--- src/rtl/ps2_pkg.sv ---
// Shared PS/2 definitions: transmitter states, 12 MHz timing defaults, command bytes.
package ps2_pkg;

  typedef enum logic [3:0] {
    IDLE,
    INHIBIT,
    REQ,
    DATA,
    PARITY,
    STOP,
    ACK,
    WAIT_IDLE,
    DONE
  } ps2_state_t;

  // 100 us inhibit and 15 ms per-edge watchdog at 12 MHz
  localparam int PS2_INHIBIT_CYCLES = 1200;
  localparam int PS2_TIMEOUT_CYCLES = 180000;

  localparam logic [7:0] CMD_RESET        = 8'hFF;
  localparam logic [7:0] CMD_SET_LEDS     = 8'hED;
  localparam logic [7:0] CMD_MOUSE_ENABLE = 8'hF4;

  // PS/2 frames carry odd parity: the parity bit makes the total count of ones odd
  function automatic logic odd_parity(input logic [7:0] d);
    return ~^d;
  endfunction

endpackage

--- src/rtl/ps2_host_tx_if.sv ---
// Command-side handshake of the PS/2 host transmitter.
interface ps2_host_tx_if;
  import ps2_pkg::*;

  logic [7:0] din;
  logic       send;
  logic       busy;
  logic       done;
  logic       ack_ok;
  logic       error;
  logic       rx_inhibit;

  modport master (
    output din, send,
    input  busy, done, ack_ok, error, rx_inhibit
  );

  modport slave (
    input  din, send,
    output busy, done, ack_ok, error, rx_inhibit
  );

endinterface

--- src/rtl/ps2_line_sync.sv ---
// Two-flop synchronizer and falling-edge detector for the PS/2 clock and data pads.
module ps2_line_sync
  import ps2_pkg::*;
(
  input  logic clk,
  input  logic rst_n,
  input  logic clk_pad,
  input  logic data_pad,
  output logic clk_level,
  output logic data_level,
  output logic clk_fall,
  output logic data_fall
);

  logic [1:0] pad_w;
  logic [1:0] level_w;
  logic [1:0] fall_w;

  assign pad_w = {data_pad, clk_pad};

  genvar gi;
  generate
    for (gi = 0; gi < 2; gi++) begin : g_line
      logic meta_reg;
      logic sync_reg;
      logic prev_reg;

      // Reset to the idle (released, pulled-up) level so no false edge follows reset
      always_ff @(posedge clk) begin
        if (!rst_n) begin
          meta_reg <= 1'b1;
          sync_reg <= 1'b1;
          prev_reg <= 1'b1;
        end else begin
          meta_reg <= pad_w[gi];
          sync_reg <= meta_reg;
          prev_reg <= sync_reg;
        end
      end

      assign level_w[gi] = sync_reg;
      assign fall_w[gi]  = prev_reg & ~sync_reg;
    end
  endgenerate

  assign clk_level  = level_w[0];
  assign data_level = level_w[1];
  assign clk_fall   = fall_w[0];
  assign data_fall  = fall_w[1];

endmodule

--- src/rtl/ps2_host_tx.sv ---
// PS/2 host-to-device command transmitter driving open-collector output enables.
// Build option: PS2TX_TIMEOUT_EN adds a per-edge watchdog for an absent device.
module ps2_host_tx
  import ps2_pkg::*;
#(
  parameter int INHIBIT_CYCLES = PS2_INHIBIT_CYCLES,
  parameter int TIMEOUT_CYCLES = PS2_TIMEOUT_CYCLES
) (
  input  logic               clk,
  input  logic               rst_n,
  input  logic               ps2clk_in,
  input  logic               ps2data_in,
  output logic               ps2clk_oe,
  output logic               ps2data_oe,
  ps2_host_tx_if.slave       bus
);

  localparam int INH_W = $clog2(INHIBIT_CYCLES + 1);
  localparam logic [INH_W-1:0] INH_LAST = INH_W'(INHIBIT_CYCLES - 1);

  logic clk_s;
  logic data_s;
  logic clk_fall;
  logic data_fall_unused;

  ps2_line_sync u_sync (
    .clk        (clk),
    .rst_n      (rst_n),
    .clk_pad    (ps2clk_in),
    .data_pad   (ps2data_in),
    .clk_level  (clk_s),
    .data_level (data_s),
    .clk_fall   (clk_fall),
    .data_fall  (data_fall_unused)
  );

  ps2_state_t       state_reg, state_next;
  logic [7:0]       din_reg, din_next;
  logic             parity_reg, parity_next;
  logic [2:0]       bit_cnt_reg, bit_cnt_next;
  logic [INH_W-1:0] inh_cnt_reg, inh_cnt_next;
  logic             clk_oe_reg, clk_oe_next;
  logic             data_oe_reg, data_oe_next;
  logic             done_reg, done_next;
  logic             busy_reg, busy_next;
  logic             ack_ok_reg, ack_ok_next;
  logic             error_reg, error_next;

`ifdef PS2TX_TIMEOUT_EN
  localparam int WD_W = $clog2(TIMEOUT_CYCLES + 1);
  localparam logic [WD_W-1:0] WD_LAST = WD_W'(TIMEOUT_CYCLES - 1);
  logic [WD_W-1:0] wd_cnt_reg, wd_cnt_next;
`else
  // Timeout length is still accepted so both builds share one parameter list
  localparam int TIMEOUT_CYCLES_UNUSED = TIMEOUT_CYCLES;
`endif

  always_ff @(posedge clk) begin
    if (!rst_n) begin
      state_reg   <= IDLE;
      din_reg     <= '0;
      parity_reg  <= 1'b0;
      bit_cnt_reg <= '0;
      inh_cnt_reg <= '0;
      clk_oe_reg  <= 1'b0;
      data_oe_reg <= 1'b0;
      done_reg    <= 1'b0;
      busy_reg    <= 1'b0;
      ack_ok_reg  <= 1'b0;
      error_reg   <= 1'b0;
`ifdef PS2TX_TIMEOUT_EN
      wd_cnt_reg  <= '0;
`endif
    end else begin
      state_reg   <= state_next;
      din_reg     <= din_next;
      parity_reg  <= parity_next;
      bit_cnt_reg <= bit_cnt_next;
      inh_cnt_reg <= inh_cnt_next;
      clk_oe_reg  <= clk_oe_next;
      data_oe_reg <= data_oe_next;
      done_reg    <= done_next;
      busy_reg    <= busy_next;
      ack_ok_reg  <= ack_ok_next;
      error_reg   <= error_next;
`ifdef PS2TX_TIMEOUT_EN
      wd_cnt_reg  <= wd_cnt_next;
`endif
    end
  end

  always_comb begin
    state_next   = state_reg;
    din_next     = din_reg;
    parity_next  = parity_reg;
    bit_cnt_next = bit_cnt_reg;
    inh_cnt_next = inh_cnt_reg;
    clk_oe_next  = clk_oe_reg;
    data_oe_next = data_oe_reg;
    done_next    = 1'b0;
    ack_ok_next  = ack_ok_reg;
    error_next   = error_reg;
`ifdef PS2TX_TIMEOUT_EN
    wd_cnt_next  = '0;
`endif

    unique case (state_reg)
      IDLE: begin
        if (bus.send) begin
          din_next     = bus.din;
          parity_next  = odd_parity(bus.din);
          inh_cnt_next = '0;
          ack_ok_next  = 1'b0;
          error_next   = 1'b0;
          clk_oe_next  = 1'b1;
          state_next   = INHIBIT;
        end
      end
      INHIBIT: begin
        if (inh_cnt_reg == INH_LAST) begin
          data_oe_next = 1'b1;
          state_next   = REQ;
        end else begin
          inh_cnt_next = inh_cnt_reg + INH_W'(1);
        end
      end
      REQ: begin
        clk_oe_next  = 1'b0;
        bit_cnt_next = '0;
        state_next   = DATA;
      end
      DATA: begin
        // Counter wraps 7->0 on the same fall that moves us to PARITY
        if (clk_fall) begin
          data_oe_next = ~din_reg[bit_cnt_reg];
          bit_cnt_next = bit_cnt_reg + 3'd1;
          if (bit_cnt_reg == 3'd7) state_next = PARITY;
        end
      end
      PARITY: begin
        if (clk_fall) begin
          data_oe_next = ~parity_reg;
          state_next   = STOP;
        end
      end
      STOP: begin
        if (clk_fall) begin
          data_oe_next = 1'b0;
          state_next   = ACK;
        end
      end
      ACK: begin
        if (clk_fall) begin
          ack_ok_next = ~data_s;
          error_next  = data_s;
          state_next  = WAIT_IDLE;
        end
      end
      WAIT_IDLE: begin
        if (clk_s && data_s) begin
          done_next  = 1'b1;
          state_next = DONE;
        end
      end
      DONE: begin
        state_next = IDLE;
      end
      default: begin
        state_next = IDLE;
      end
    endcase

`ifdef PS2TX_TIMEOUT_EN
    if (state_reg inside {DATA, PARITY, STOP, ACK, WAIT_IDLE}) begin
      if (clk_fall) begin
        wd_cnt_next = '0;
      end else if (wd_cnt_reg == WD_LAST) begin
        clk_oe_next  = 1'b0;
        data_oe_next = 1'b0;
        ack_ok_next  = 1'b0;
        error_next   = 1'b1;
        done_next    = 1'b1;
        state_next   = DONE;
      end else begin
        wd_cnt_next = wd_cnt_reg + WD_W'(1);
      end
    end
`endif

    busy_next = (state_next != IDLE) && (state_next != DONE);
  end

  assign ps2clk_oe      = clk_oe_reg;
  assign ps2data_oe     = data_oe_reg;
  assign bus.busy       = busy_reg;
  assign bus.rx_inhibit = busy_reg;
  assign bus.done       = done_reg;
  assign bus.ack_ok     = ack_ok_reg;
  assign bus.error      = error_reg;

endmodule

--- src/flat_wrapper.sv ---
// flat-port wrapper written by rule: the top's interface ports become plain ports
module ps2_host_tx_flat import ps2_pkg::*;
#(
  parameter int INHIBIT_CYCLES = PS2_INHIBIT_CYCLES,
  parameter int TIMEOUT_CYCLES = PS2_TIMEOUT_CYCLES
)
  (clk, rst_n, ps2clk_in, ps2data_in, ps2clk_oe, ps2data_oe, bus_din, bus_send, bus_busy, bus_done, bus_ack_ok, bus_error, bus_rx_inhibit);
  ps2_host_tx_if bus_i ();
  input  logic clk;
  input  logic rst_n;
  input  logic ps2clk_in;
  input  logic ps2data_in;
  output logic ps2clk_oe;
  output logic ps2data_oe;
  input wire logic [$bits(bus_i.din)-1:0] bus_din;
  input wire logic [$bits(bus_i.send)-1:0] bus_send;
  output wire logic [$bits(bus_i.busy)-1:0] bus_busy;
  output wire logic [$bits(bus_i.done)-1:0] bus_done;
  output wire logic [$bits(bus_i.ack_ok)-1:0] bus_ack_ok;
  output wire logic [$bits(bus_i.error)-1:0] bus_error;
  output wire logic [$bits(bus_i.rx_inhibit)-1:0] bus_rx_inhibit;
  assign bus_i.din = bus_din;
  assign bus_i.send = bus_send;
  assign bus_busy = bus_i.busy;
  assign bus_done = bus_i.done;
  assign bus_ack_ok = bus_i.ack_ok;
  assign bus_error = bus_i.error;
  assign bus_rx_inhibit = bus_i.rx_inhibit;
  ps2_host_tx #(.INHIBIT_CYCLES(INHIBIT_CYCLES), .TIMEOUT_CYCLES(TIMEOUT_CYCLES)) u_core (.clk(clk), .rst_n(rst_n), .ps2clk_in(ps2clk_in), .ps2data_in(ps2data_in), .ps2clk_oe(ps2clk_oe), .ps2data_oe(ps2data_oe), .bus(bus_i));
endmodule
--- config.mk ---
export PLATFORM = ihp-sg13g2
export DESIGN_NAME = ps2_host_tx_flat
export DESIGN_NICKNAME = d
export VERILOG_FILES = /design/src/rtl/ps2_pkg.sv /design/src/rtl/ps2_host_tx_if.sv /design/src/rtl/ps2_line_sync.sv /design/src/rtl/ps2_host_tx.sv /design/src/flat_wrapper.sv
export SDC_FILE = /design/constraint.sdc
export NUM_CORES = 1
export LEC_CHECK = 0
export ABC_CLOCK_PERIOD_IN_PS = 2200
export BUFFER_PORTS_ARGS = -buffer_cell sg13g2_buf_2
export CAP_MARGIN = 15
export CORE_MARGIN = 24
export CORE_UTILIZATION = 45
export CTS_CLUSTER_SIZE = 6
export DETAILED_ROUTE_END_ITERATION = 6
export GPL_TIMING_DRIVEN = 0
export PLACE_DENSITY_LB_ADDON = 0.3
export SETUP_SLACK_MARGIN = 0.3
export SLEW_MARGIN = 20
export SYNTH_ARGS = -nofsm -noshare
export SYNTH_HDL_FRONTEND = slang
export SYNTH_SLANG_ARGS = --single-unit
export TNS_END_PERCENT = 30
--- constraint.sdc ---
create_clock -name clk -period 2.2 [get_ports clk]
set_input_delay 0.22 -clock clk [delete_from_list [all_inputs] [get_ports clk]]
set_output_delay 0.22 -clock clk [all_outputs]
set_load 0.005 [all_outputs]
==> impl_results.md, run 1 <==
* Run status: finished, final reports clean
* Number of max-slew violations in the final report at 0
* Worst slack at placement at between 700 and 800 ps
* Number of max-fanout violations in the final report at 0
* Overall global routing resource usage at 0.0456
* Largest fanout on the critical path at 8
* Filler cells at 457
* Yosys top cell area share at 0.494
* Net count of the finished layout at 302
* DRC viols at 0
* Post-route clock skew at 5.43 ps
* Share of the yosys chip area belonging to registers at 0.494
* Number of input and output port buffers inserted at 18
* Upper clock frequency limit at 713 MHz
* Avg WL per Cell at 20.9 um
* Final wirelength at 6.03 mm
* First-pass GRT wire length at 9.89 mm
* Vias in the first global route at about 1.7k
* Count of non-filler cells in the finished layout at about 290
* Antenna Nets Post-Route at 0
* Number of top-level pins at 20
* Largest net degree at the start of global routing at 9
* Setup Viol. Count Final at 0
* Hold bufs inserted after CTS at 0
* Final period util at 0.637
* Commonest non-fill, non-tap cells in the layout: sg13g2_dfrbpq_1, sg13g2_tiehi, sg13g2_buf_2
* Leakage power of the design at approximately 0.24 uW
* Initial antenna violation count at 0
* Skew-Pair Late Insertion Delay at 230 ps
* Synthesis-to-finish area growth at 16.6%
* Data arrival time at the worst-slack endpoint at 1510 ps
* Number of endpoints with negative hold slack in the final report at 0
* Number of flip-flops in the largest register at 11
* Register-to-Register Path Depth at 7
* GPL Wtd Cong at 0.475
* Count of clock tree sinks at 38
* Required arrival time at the worst endpoint at between 2000 and 2500 ps
* Compound-cell area share of the yosys netlist at 0.104
* Power density over the cells at a little over 300 nW/um2
* Syn. warnings at 1
* Max-slew headroom at 0.899
* Root Buffer: sg13g2_buf_4
* Buffer count from post-CTS setup fixing at 0
* DRT iter0 DRCs at 85
* Full die area at between 15000 and 20000 um2
* Synthesized area at 3770 um2
* Cell depth of the worst min-delay path at 2
* Effective utilization at floorplan at 0.476
* Time the final worst path needs with I/O delays and setup at roughly 1400 ps
* Post-synth top area cell: sg13g2_dfrbpq_1
* Area share of xor/xnor cells in the synthesized design at 0.0385
* Maximum VDD drop at between 0.003 and 0.004 V
* Mux share of post-synthesis cell area at 0.0635
* Post-DP HPWL at 4.73 mm
* Via/cell ratio at 5.57
* Max-capacitance violation count at 0
* Synth area leaders: sg13g2_dfrbpq_1, sg13g2_mux2_1, sg13g2_a21oi_1
* Total instance count after detailed placement at 278
* Core box area at just under 8000 um2
* Proportion of layout cells with a drive suffix above 1 at 0.156
* Post-synthesis register bit count at 38
* Worst Slack Setup Final at 798 ps
* Critical path class: reg -> reg
* Worst Setup Start Kind: register
* Top flip-flop cell by instance count after synthesis: sg13g2_dfrbpq_1
* Vertical die dimension at 140 um
* Min-delay worst type: in -> reg
* Post-CTS Resized at 0
* Largest family of logic cells by synthesized area: simple AND/OR/NAND/NOR gates
* Number of buffers on the longest clock path at 2
* Via total after detailed routing at about 1.6k
* Inserted Clock Buffers at 9
* Unique masters post-synth at 36
* CTS tree: built
* Clock transition at the register clock pins on the worst setup and hold paths after CTS at 40 ps
* Tap cell instance count at 0
* GR Overflow Total at 0
* Simple-Gate Fraction of Synth Area at 0.257
* H-tree Lvls at 3
* CP endpoint kind: register
* RSZ-0062 raised after global routing: false
* Setup TNS after final layout at 0 ps
* Synth Area per Inst at 17.5 um2
* Slew at the pin closest to its max-slew limit at between 200 and 300 ps
* TritonRoute pass-1 iters at 4
* Number of antenna diodes at 0
* Die X at 140 um
* Number of rows in the core area at 23
* Synthesized netlist cell count at 216
-- path summary, 6_finish.rpt --
path / slack (ps) / to / from
setup / recovery: 800 / u_core.inh_cnt_reg[5] / u_core.state_reg[0]
hold / removal: 150 / u_core.u_sync.g_line[0].meta_reg / ps2clk_in
setup reg to reg: 800 / u_core.inh_cnt_reg[5] / u_core.state_reg[0]
hold reg to reg: 270 / u_core.u_sync.data_level / u_core.u_sync.g_line[1].meta_reg
-- worst max-delay path: stages, from the launching register on --
cell             delay [ps]
sg13g2_dfrbpq_1         220
sg13g2_nor3_2           170
sg13g2_nand3_1          150
sg13g2_buf_2            130
sg13g2_buf_1            180
sg13g2_nand2_1          140
sg13g2_buf_1            200
sg13g2_nor2_1            80
-- synthesized netlist by cell type (2+ instances only) --
cell,instances
sg13g2_a21o_1,5
sg13g2_a21oi_1,16
sg13g2_a21oi_2,4
sg13g2_a22oi_1,5
sg13g2_and2_1,9
sg13g2_buf_1,5
sg13g2_buf_2,2
sg13g2_buf_8,2
sg13g2_dfrbpq_1,38
sg13g2_inv_1,8
sg13g2_mux2_1,9
sg13g2_mux4_1,2
sg13g2_nand2_1,11
sg13g2_nand2b_1,13
sg13g2_nand3_1,4
sg13g2_nand3b_1,6
sg13g2_nand4_1,6
sg13g2_nor2_1,18
sg13g2_nor2b_1,4
sg13g2_nor3_1,10
sg13g2_nor3_2,4
sg13g2_o21ai_1,8
sg13g2_or2_1,3
sg13g2_or3_1,2
sg13g2_or4_1,3
sg13g2_xnor2_1,8
sg13g2_xor2_1,2
-- power breakdown --
| group | internal, uW | total (uW) | switching, uW |
|---|---|---|---|
| registers | 951 | 960 | 9.63 |
| logic | 45.0 | 96.1 | 51.0 |
| clock network | 152 | 305 | 153 |
-- final cells by class --
cell class,count,area [um2],area share
Sequential cell,38,1860,0.424
Buffer,9,102,0.0231
Clock buffer,9,131,0.0297
Inverter,9,50.8,0.0116
Multi-Input combinational cell,159,1750,0.398
Timing Repair Buffer,25,214,0.0487
Tie cell,38,276,0.0628
Clock inverter,2,10.9,0.00248
-- per-stage QoR --
| step | area, um2 | power, uW | utilization | hold WS (ps) |
|---|---|---|---|---|
| 6_report | 4390 | 1360 | 0.554 | 150 |
| 5_1_grt | 4390 | 1420 | 0.554 | 128 |
| 4_1_cts | 4390 | 1370 | 0.554 | 143 |
| 3_5_place_dp | 4250 | 1070 | 0.536 | 257 |
| 3_3_place_gp | 4200 | 1060 | 0.530 | 255 |
| 2_1_floorplan | 4040 | 1040 | - | 253 |
-- metal layers --
layer / up-vias / wire (um) / GRT usage
Metal5: - / 0 / 0
Metal4: 0 / 76 / 0
Metal3: 19 / 2740 / 0.0713
Metal2: 701 / 3210 / 0.116
Metal1: 890 / - / -
-- kinds of logic after synthesis --
kind of cell / count (synthesis)
xor+xnor: 10
buf+inv: 18
other cells: 1
flops: 38
mux: 11
simple gates: 100
compound gates: 38
Note: power is estimated with default switching activity, not from simulation.
==> run 2: changes to the inputs <==
--- a/config.mk
+++ b/config.mk
@@ -5,7 +5,7 @@
 export SDC_FILE = /design/constraint.sdc
 export NUM_CORES = 1
 export LEC_CHECK = 0
-export ABC_CLOCK_PERIOD_IN_PS = 2200
+export ABC_CLOCK_PERIOD_IN_PS = 1500
 export BUFFER_PORTS_ARGS = -buffer_cell sg13g2_buf_2
 export CAP_MARGIN = 15
 export CORE_MARGIN = 24
==> constraint.sdc (replaced) <==
create_clock -name clk -period 1.5 [get_ports clk]
set_input_delay 0.15 -clock clk [delete_from_list [all_inputs] [get_ports clk]]
set_output_delay 0.15 -clock clk [all_outputs]
set_load 0.005 [all_outputs]
==> run 2 against run 1 <==
Against the previous run: flip-flop and latch count stayed put; largest power group unchanged; wire length is 4.2% higher; total power is 47% higher; clock skew hardly changed; sequential share of layout area is 1.7 points lower; sequential power is 47% higher; cell count is 5.5% higher; die area stayed put; via count is 5.2% higher.
==> impl_results.md, run 2 (synthesized netlist as in run 1, its figures left out) <==
* CTS tree: built (unchanged)
* Maximum VDD drop at 0.00595 V (was 0.00378 V)
* Final period util at 0.778 (was 0.637)
* Cell depth of the worst min-delay path at 2 (unchanged)
* Total instance count after detailed placement at 278 (unchanged)
* Reg2reg end: u_core.ps2data_oe (was u_core.inh_cnt_reg[5])
* Critical path class: reg -> reg (unchanged)
* Proportion of layout cells with a drive suffix above 1 at 0.197 (was 0.156)
* Count of clock tree sinks at 38 (unchanged)
* Register-to-Register Path Depth at 9 (was 7)
* Number of buffers on the longest clock path at 2 (unchanged)
* Worst Setup Start Kind: register (unchanged)
* Startpoint of the lowest-slack hold path: ps2clk_in (unchanged)
* Leakage power of the design at 0.229 uW (was 0.237 uW)
* CP endpoint kind: register (unchanged)
* Clock transition at the register clock pins on the worst setup and hold paths after CTS at 40 ps (about the same)
* Vertical die dimension at 140 um (unchanged)
* Skew-Pair Late Insertion Delay at 220 ps (was 230 ps)
* Most common library cell in the layout ignoring fill and taps: sg13g2_tiehi
* Die X at 140 um (unchanged)
* Min-delay worst type: in -> reg (unchanged)
* Number of max-slew violations in the final report at 0 (unchanged)
* Number of antenna diodes at 0 (unchanged)
* Run status: finished, final reports clean (unchanged)
* Sum of routed wire segments on Metal2 at 3.27 mm (was 3.21 mm)
* Largest net degree at the start of global routing at 9 (unchanged)
* Wire length on Metal3 at 2.80 mm (was 2.74 mm)
* Number of rows in the core area at 23 (unchanged)
* Effective utilization at floorplan at 0.476 (unchanged)
* Post-DP HPWL at 4.73 mm (unchanged)
* Synthesis-to-finish area growth at 22.0% (was 16.6%)
* Number of top-level pins at 20 (unchanged)
* First-pass GRT wire length at 9.99 mm (was 9.89 mm)
* Tap cell instance count at 0 (unchanged)
* Via/cell ratio at 5.55 (was 5.57)
* Required arrival time at the worst endpoint at 1600 ps (was 2310 ps)
* GPL Wtd Cong at 0.475 (unchanged)
* Upper clock frequency limit at 857 MHz (was 713 MHz)
* Post-route clock skew at 5.55 ps (was 5.43 ps)
* Power density over the cells at 436 nW/um2 (was 310 nW/um2)
* Number of endpoints with negative hold slack in the final report at 0 (unchanged)
* Net count of the finished layout at 318 (was 302)
* Inserted Clock Buffers at 9 (unchanged)
* Initial antenna violation count at 0 (unchanged)
* Overall global routing resource usage at 0.0459 (was 0.0456)
* Setup Viol. Count Final at 0 (unchanged)
* DRC viols at 0 (unchanged)
* Number of input and output port buffers inserted at 18 (unchanged)
* Via total after detailed routing at 1694 (was 1610)
* Commonest non-fill, non-tap cells in the layout: sg13g2_tiehi, sg13g2_dfrbpq_1, sg13g2_buf_2 (was sg13g2_dfrbpq_1, sg13g2_tiehi, sg13g2_buf_2)
* Root Buffer: sg13g2_buf_4 (unchanged)
* Max-slew headroom at 0.906 (was 0.899)
* Final wirelength at 6.28 mm (was 6.03 mm)
* Metal4 Wirelength at 206 um (was 76 um)
* Setup TNS after final layout at 0 ps (unchanged)
* DRT iter0 DRCs at 83 (was 85)
* Time the final worst path needs with I/O delays and setup at 1170 ps (was 1400 ps)
* Worst Hold Endpoint: u_core.u_sync.g_line[0].meta_reg (unchanged)
* Slew at the pin closest to its max-slew limit at 236 ps (was 252 ps)
* H-tree Lvls at 3 (unchanged)
* Full die area at 19500 um2 (unchanged)
* Count of non-filler cells in the finished layout at 305 (was 289)
* Critical Path Start: u_core.state_reg[2] (was u_core.state_reg[0])
* Largest fanout on the critical path at 6 (was 8)
* GR Overflow Total at 0 (unchanged)
* Antenna Nets Post-Route at 0 (unchanged)
* Number of max-fanout violations in the final report at 0 (unchanged)
* Startpoint of the worst-slack reg-to-reg timing path: u_core.state_reg[2] (was u_core.state_reg[0])
* Vias in the first global route at 1682 (was 1661)
* Filler cells at 439 (was 457)
* TritonRoute pass-1 iters at 4 (unchanged)
* Data arrival time at the worst-slack endpoint at 1270 ps (was 1510 ps)
* Hold bufs inserted after CTS at 0 (unchanged)
* Avg WL per Cell at 20.6 um (was 20.9 um)
* Max-capacitance violation count at 0 (unchanged)
* Final worst hold slack at 82.7 ps (was 150 ps)
* Number of flip-flops in the largest register at 11 (unchanged)
* Core box area at 7930 um2 (unchanged)
* R2R setup slack at 330 ps (was 800 ps)
* RSZ-0062 raised after global routing: true (was false)
[run 2: cell count changes in the layout (fill, tap and decap cells not counted), sizes merged]
cell  previous run  this run
buf             43        59
[run 2: what timing repair did]
action / 4_1_cts / 5_1_grt
pin swaps: 6 / 6
gates resized for setup: 6 / 11
setup buffers: 6 / 10
setup endpoints to repair: 18 / 19
[run 2: power by group]
| group | internal (uW) | switching (uW) |
|---|---|---|
| combinational | 72.3 | 78.7 |
| sequential | 1400 | 13.3 |
| clock | 223 | 222 |
| total | 1690 | 314 |
[run 2: worst max-delay path, stage by stage, from the launching register on]
cell             delay [ps]
sg13g2_dfrbpq_2         200
sg13g2_buf_8             80
sg13g2_buf_16            70
sg13g2_buf_2             90
sg13g2_nand2b_1         140
sg13g2_o21ai_1          120
sg13g2_a22oi_1          110
sg13g2_buf_1            100
sg13g2_nor2b_1           80
sg13g2_nor3_2            60
[run 2: how the worst max path moves through the flow]
stage / slack, ps / depth (start not counted) / to
global route: 260 / 8 / u_core.inh_cnt_reg[6]
finish: 330 / 9 / u_core.ps2data_oe
global placement: 220 / 5 / u_core.ps2data_oe
floorplan: 450 / 5 / u_core.bus.busy
CTS: 300 / 7 / u_core.inh_cnt_reg[9]
detailed placement: 100 / 7 / u_core.inh_cnt_reg[5]
[run 2: stage by stage]
step                area, um2  power (uW)   util  setup slack, ps
floorplan                4040        1520      -              447
global placement         4200        1560  0.530              222
detailed placement       4250        1570  0.536             96.2
CTS                      4460        2020  0.562              301
global route             4600        2090  0.580              264
finish                   4600        2010  0.580              333
[run 2: layout make-up]
class | instances | area (um2) | share of cell area
timing repair buffer | 41 | 390 | 0.0848
tie | 38 | 276 | 0.0600
clock inverter | 2 | 10.9 | 0.00237
buffer | 9 | 102 | 0.0221
sequential | 38 | 1870 | 0.406
multi-input combinational | 159 | 1770 | 0.385
inverter | 9 | 50.8 | 0.0110
clock buffer | 9 | 131 | 0.0284
[run 2: routing by layer]
metal,up-vias,track usage,part of all wire
Metal1,921,-,-
Metal2,743,0.117,0.52
Metal3,30,0.0716,0.45
Metal4,0,0,0.033
Metal5,-,0,0
==> run 3: changes to the inputs <==
--- a/config.mk
+++ b/config.mk
@@ -5,7 +5,8 @@
 export SDC_FILE = /design/constraint.sdc
 export NUM_CORES = 1
 export LEC_CHECK = 0
-export ABC_CLOCK_PERIOD_IN_PS = 1500
+export ABC_AREA = 1
+export ABC_CLOCK_PERIOD_IN_PS = 1200
 export BUFFER_PORTS_ARGS = -buffer_cell sg13g2_buf_2
 export CAP_MARGIN = 15
 export CORE_MARGIN = 24
==> constraint.sdc (replaced) <==
create_clock -name clk -period 1.2 [get_ports clk]
set_input_delay 0.12 -clock clk [delete_from_list [all_inputs] [get_ports clk]]
set_output_delay 0.12 -clock clk [all_outputs]
set_load 0.005 [all_outputs]
==> run 3 against run 2 <==
Against the previous run: combinational power rose by 59%; wire length fell by 0.46%; global-route usage rose by 0.14 points; critical endpoint is now u_core.inh_cnt_reg[2]; critical path type unchanged; sequential share of layout area rose by 0.45 points; register-to-register slack got worse by 220 ps; highest routed layer unchanged; total power rose by 28%; via count fell by 0.83%; synthesized cell count rose by 7.4%; utilization rose by 4.6 points; count of clock-buffer cells in the layout did not move; clock power rose by 27%; worst hold slack got worse by 34 ps; largest cell class unchanged.
==> impl_results.md, run 3 <==
* Setup Viol. Count Final at 0 (unchanged)
* RSZ-0062 raised after global routing: true (unchanged)
* Max-capacitance violation count at 0 (unchanged)
* Post-DP HPWL at 4.40 mm (was 4.73 mm)
* Power density over the cells at 563 nW/um2 (was 436 nW/um2)
* Synthesized area at 3500 um2 (was 3770 um2)
* Syn. warnings at 1 (unchanged)
* Data arrival time at the worst-slack endpoint at 1180 ps (was 1270 ps)
* Unique masters post-synth at 29 (was 36)
* Time the final worst path needs with I/O delays and setup at 1080 ps (was 1170 ps)
* Count of clock tree sinks at 38 (unchanged)
* Avg WL per Cell at 18.8 um (was 20.6 um)
* Largest delay contributor family on the critical path: simple AND/OR/NAND/NOR gates (was buffers and inverters)
* Max-slew headroom at 0.917 (was 0.906)
* Full die area at 18600 um2 (was 19500 um2)
* Worst path cell trace: nor2_2 -> nand3_1 -> nor2_2 -> buf_2 -> a21oi_2 -> buf_8 -> nor2_2 -> nor2_1 -> nor3_1 (was buf_8 -> buf_16 -> buf_2 -> nand2b_1 -> o21ai_1 -> a22oi_1 -> buf_1 -> nor2b_1 -> nor3_2)
* Synth area leaders: sg13g2_dfrbpq_1, sg13g2_nor2_1, sg13g2_a21oi_1 (was sg13g2_dfrbpq_1, sg13g2_mux2_1, sg13g2_a21oi_1)
* Yosys top cell area share at 0.532 (was 0.494)
* Synthesis-to-finish area growth at 30.7% (was 22.0%)
* Min-delay worst type: in -> reg (unchanged)
* First-pass GRT wire length at 9.63 mm (was 9.99 mm)
* Final cell utilization of the core at 0.626 (was 0.580)
* GR Overflow Total at 0 (unchanged)
* Metal4 Wirelength at 132 um (was 206 um)
* Proportion of layout cells with a drive suffix above 1 at 0.256 (was 0.197)
* Effective utilization at floorplan at 0.479 (was 0.476)
* Upper clock frequency limit at 922 MHz (was 857 MHz)
* Synthesized netlist cell count at 232 (was 216)
* Largest net degree at the start of global routing at 9 (unchanged)
* Top sig layer: Metal4 (unchanged)
* Top flip-flop cell by instance count after synthesis: sg13g2_dfrbpq_1 (unchanged)
* Via total after detailed routing at 1680 (was 1694)
* Post-synthesis register bit count at 38 (unchanged)
* Synth Area per Inst at 15.1 um2 (was 17.5 um2)
* Tap cell instance count at 0 (unchanged)
* Inserted Clock Buffers at 9 (unchanged)
* Number of rows in the core area at 22 (was 23)
* H-tree Lvls at 3 (unchanged)
* Final worst hold slack at 49.2 ps (was 82.7 ps)
* Commonest cells post-synth: sg13g2_dfrbpq_1, sg13g2_nor2_1, sg13g2_inv_1, sg13g2_a21oi_1, sg13g2_nand2_1 (was sg13g2_dfrbpq_1, sg13g2_nor2_1, sg13g2_a21oi_1, sg13g2_nand2b_1, sg13g2_nand2_1)
* Share of the yosys chip area belonging to registers at 0.532 (was 0.494)
* Most repeated cell in the gate-level netlist after synthesis: sg13g2_dfrbpq_1 (unchanged)
* Number of endpoints with negative hold slack in the final report at 0 (unchanged)
* Number of max-slew violations in the final report at 0 (unchanged)
* CTS tree: built (unchanged)
* Root Buffer: sg13g2_buf_4 (unchanged)
* Final period util at 0.904 (was 0.778)
* Post-synth top area cell: sg13g2_dfrbpq_1 (unchanged)
* CP endpoint kind: register (unchanged)
* Leakage power of the design at 0.193 uW (was 0.229 uW)
* Number of buffers on the longest clock path at 2 (unchanged)
* Wire length on Metal3 at 2.70 mm (was 2.80 mm)
* Number of top-level pins at 20 (unchanged)
* TritonRoute pass-1 iters at 4 (unchanged)
* Number of input and output port buffers inserted at 19 (was 18)
* Hold bufs inserted after CTS at 0 (unchanged)
* Critical path class: reg -> reg (unchanged)
* Antenna Nets Post-Route at 0 (unchanged)
* Number of flip-flops in the largest register at 11 (unchanged)
* Vias in the first global route at 1717 (was 1682)
* Via/cell ratio at 5.06 (was 5.55)
* Number of antenna diodes at 0 (unchanged)
* Vertical die dimension at 136 um (was 140 um)
* DRC viols at 0 (unchanged)
* Core box area at 7300 um2 (was 7930 um2)
* Post-route clock skew at 5.77 ps (was 5.55 ps)
* Clock transition at the register clock pins on the worst setup and hold paths after CTS at 40 ps (about the same)
* Crit path max-delay cell type: sg13g2_dfrbpq_2 (unchanged)
* Required arrival time at the worst endpoint at 1300 ps (was 1600 ps)
* Net count of the finished layout at 345 (was 318)
* DRT iter0 DRCs at 105 (was 83)
* Run status: finished, final reports clean (unchanged)
* Slew at the pin closest to its max-slew limit at 209 ps (was 236 ps)
* Number of max-fanout violations in the final report at 0 (unchanged)
* Final wirelength at 6.25 mm (was 6.28 mm)
* Commonest non-fill, non-tap cells in the layout: sg13g2_tiehi, sg13g2_inv_1, sg13g2_dfrbpq_1 (was sg13g2_tiehi, sg13g2_dfrbpq_1, sg13g2_buf_2)
* GPL Wtd Cong at 0.476 (was 0.475)
* Delay contributed by the slowest stage of the critical path at 190 ps (was 200 ps)
* Initial antenna violation count at 0 (unchanged)
* Sum of routed wire segments on Metal2 at 3.42 mm (was 3.27 mm)
* Most common library cell in the layout ignoring fill and taps: sg13g2_tiehi (unchanged)
* Most frequent cell on the critical path: sg13g2_nor2_2
* Maximum VDD drop at 0.00586 V (was 0.00595 V)
* Skew-Pair Late Insertion Delay at 230 ps (was 220 ps)
* Total buffers and inverters traversed by the critical path at 2 (was 4)
* Overall global routing resource usage at 0.0473 (was 0.0459)
* Worst Setup Start Kind: register (unchanged)
* Die X at 136 um (was 140 um)
* Largest fanout on the critical path at 8 (was 6)
run 3: cell count changes after synthesis, sizes merged, moves of 5 or more:
cell	previous run	this run
nand3	4	11
nor2	19	32
inv	9	31
a22oi	5	0
nor2b	4	10
nand4	6	1
nand2b	14	6
o21ai	8	20
nand2	11	24
and2	9	1
mux2	9	0
run 3: through the flow:
step                      instances  setup TNS [ps]  instance area (um2)  setup slack [ps]  power [uW]
after floorplan                 269               0                 3780               238        1900
after global placement          288               0                 3950              46.5        1950
after detailed placement        294           -77.1                 3990             -28.4        1970
after CTS                       323               0                 4330               134        2560
after global routing            332               0                 4580              18.6        2670
final                           332               0                 4580               115        2580
run 3: routing by layer:
metal   vias up  global-route usage
Metal1      946                   -
Metal2      710               0.120
Metal3       24              0.0737
Metal4        0             0.00127
Metal5        -                   0
run 3: worst paths after layout:
kind                                         start                                to  slack, ps  depth (start not counted)
hold reg to reg   u_core.u_sync.g_line[1].meta_reg          u_core.u_sync.data_level        270                          1
setup reg to reg               u_core.state_reg[3]             u_core.inh_cnt_reg[2]        120                          9
hold / removal                          ps2data_in  u_core.u_sync.g_line[1].meta_reg         50                          2
setup / recovery               u_core.state_reg[3]             u_core.inh_cnt_reg[2]        120                          9
run 3: area by class of cell:
cell class	instances	area (um2)
fillers	396	2730
flip-flops and latches	38	1880
multi-input cells	156	1490
repair buffers	52	495
tie cells	38	276
inverters	31	185
clock buffers	9	131
plain buffers	6	105
clock inverters	2	10.9
run 3: worst register-to-register path, delay by kind of cell, from the launching register on:
kind	cells	stage delay [ps]
AND/OR/NAND/NOR	6	490
flip-flops	1	190
buffers and inverters	2	220
AO/OA/AOI/OAI	1	40
run 3: kinds of logic after synthesis:
group	count (synthesis)	synth area share
DFF	38	0.532
other	1	0.00207
AOI/OAI and AO/OA	45	0.119
buffers and inverters	37	0.0658
and+or+nand+nor	104	0.252
xor gates and xnor gates	7	0.0290
run 3: timing repair:
action | 4_1_cts | 5_1_grt
setup buffers | 18 | 9
pin swaps | 7 | 11
endpoints found under the setup margin | 30 | 30
gates resized for setup | 20 | 34
run 3: power by group:
group	switching [uW]	internal (uW)
clock network	284	279
logic	126	114
registers	14.7	1760
total	425	2150
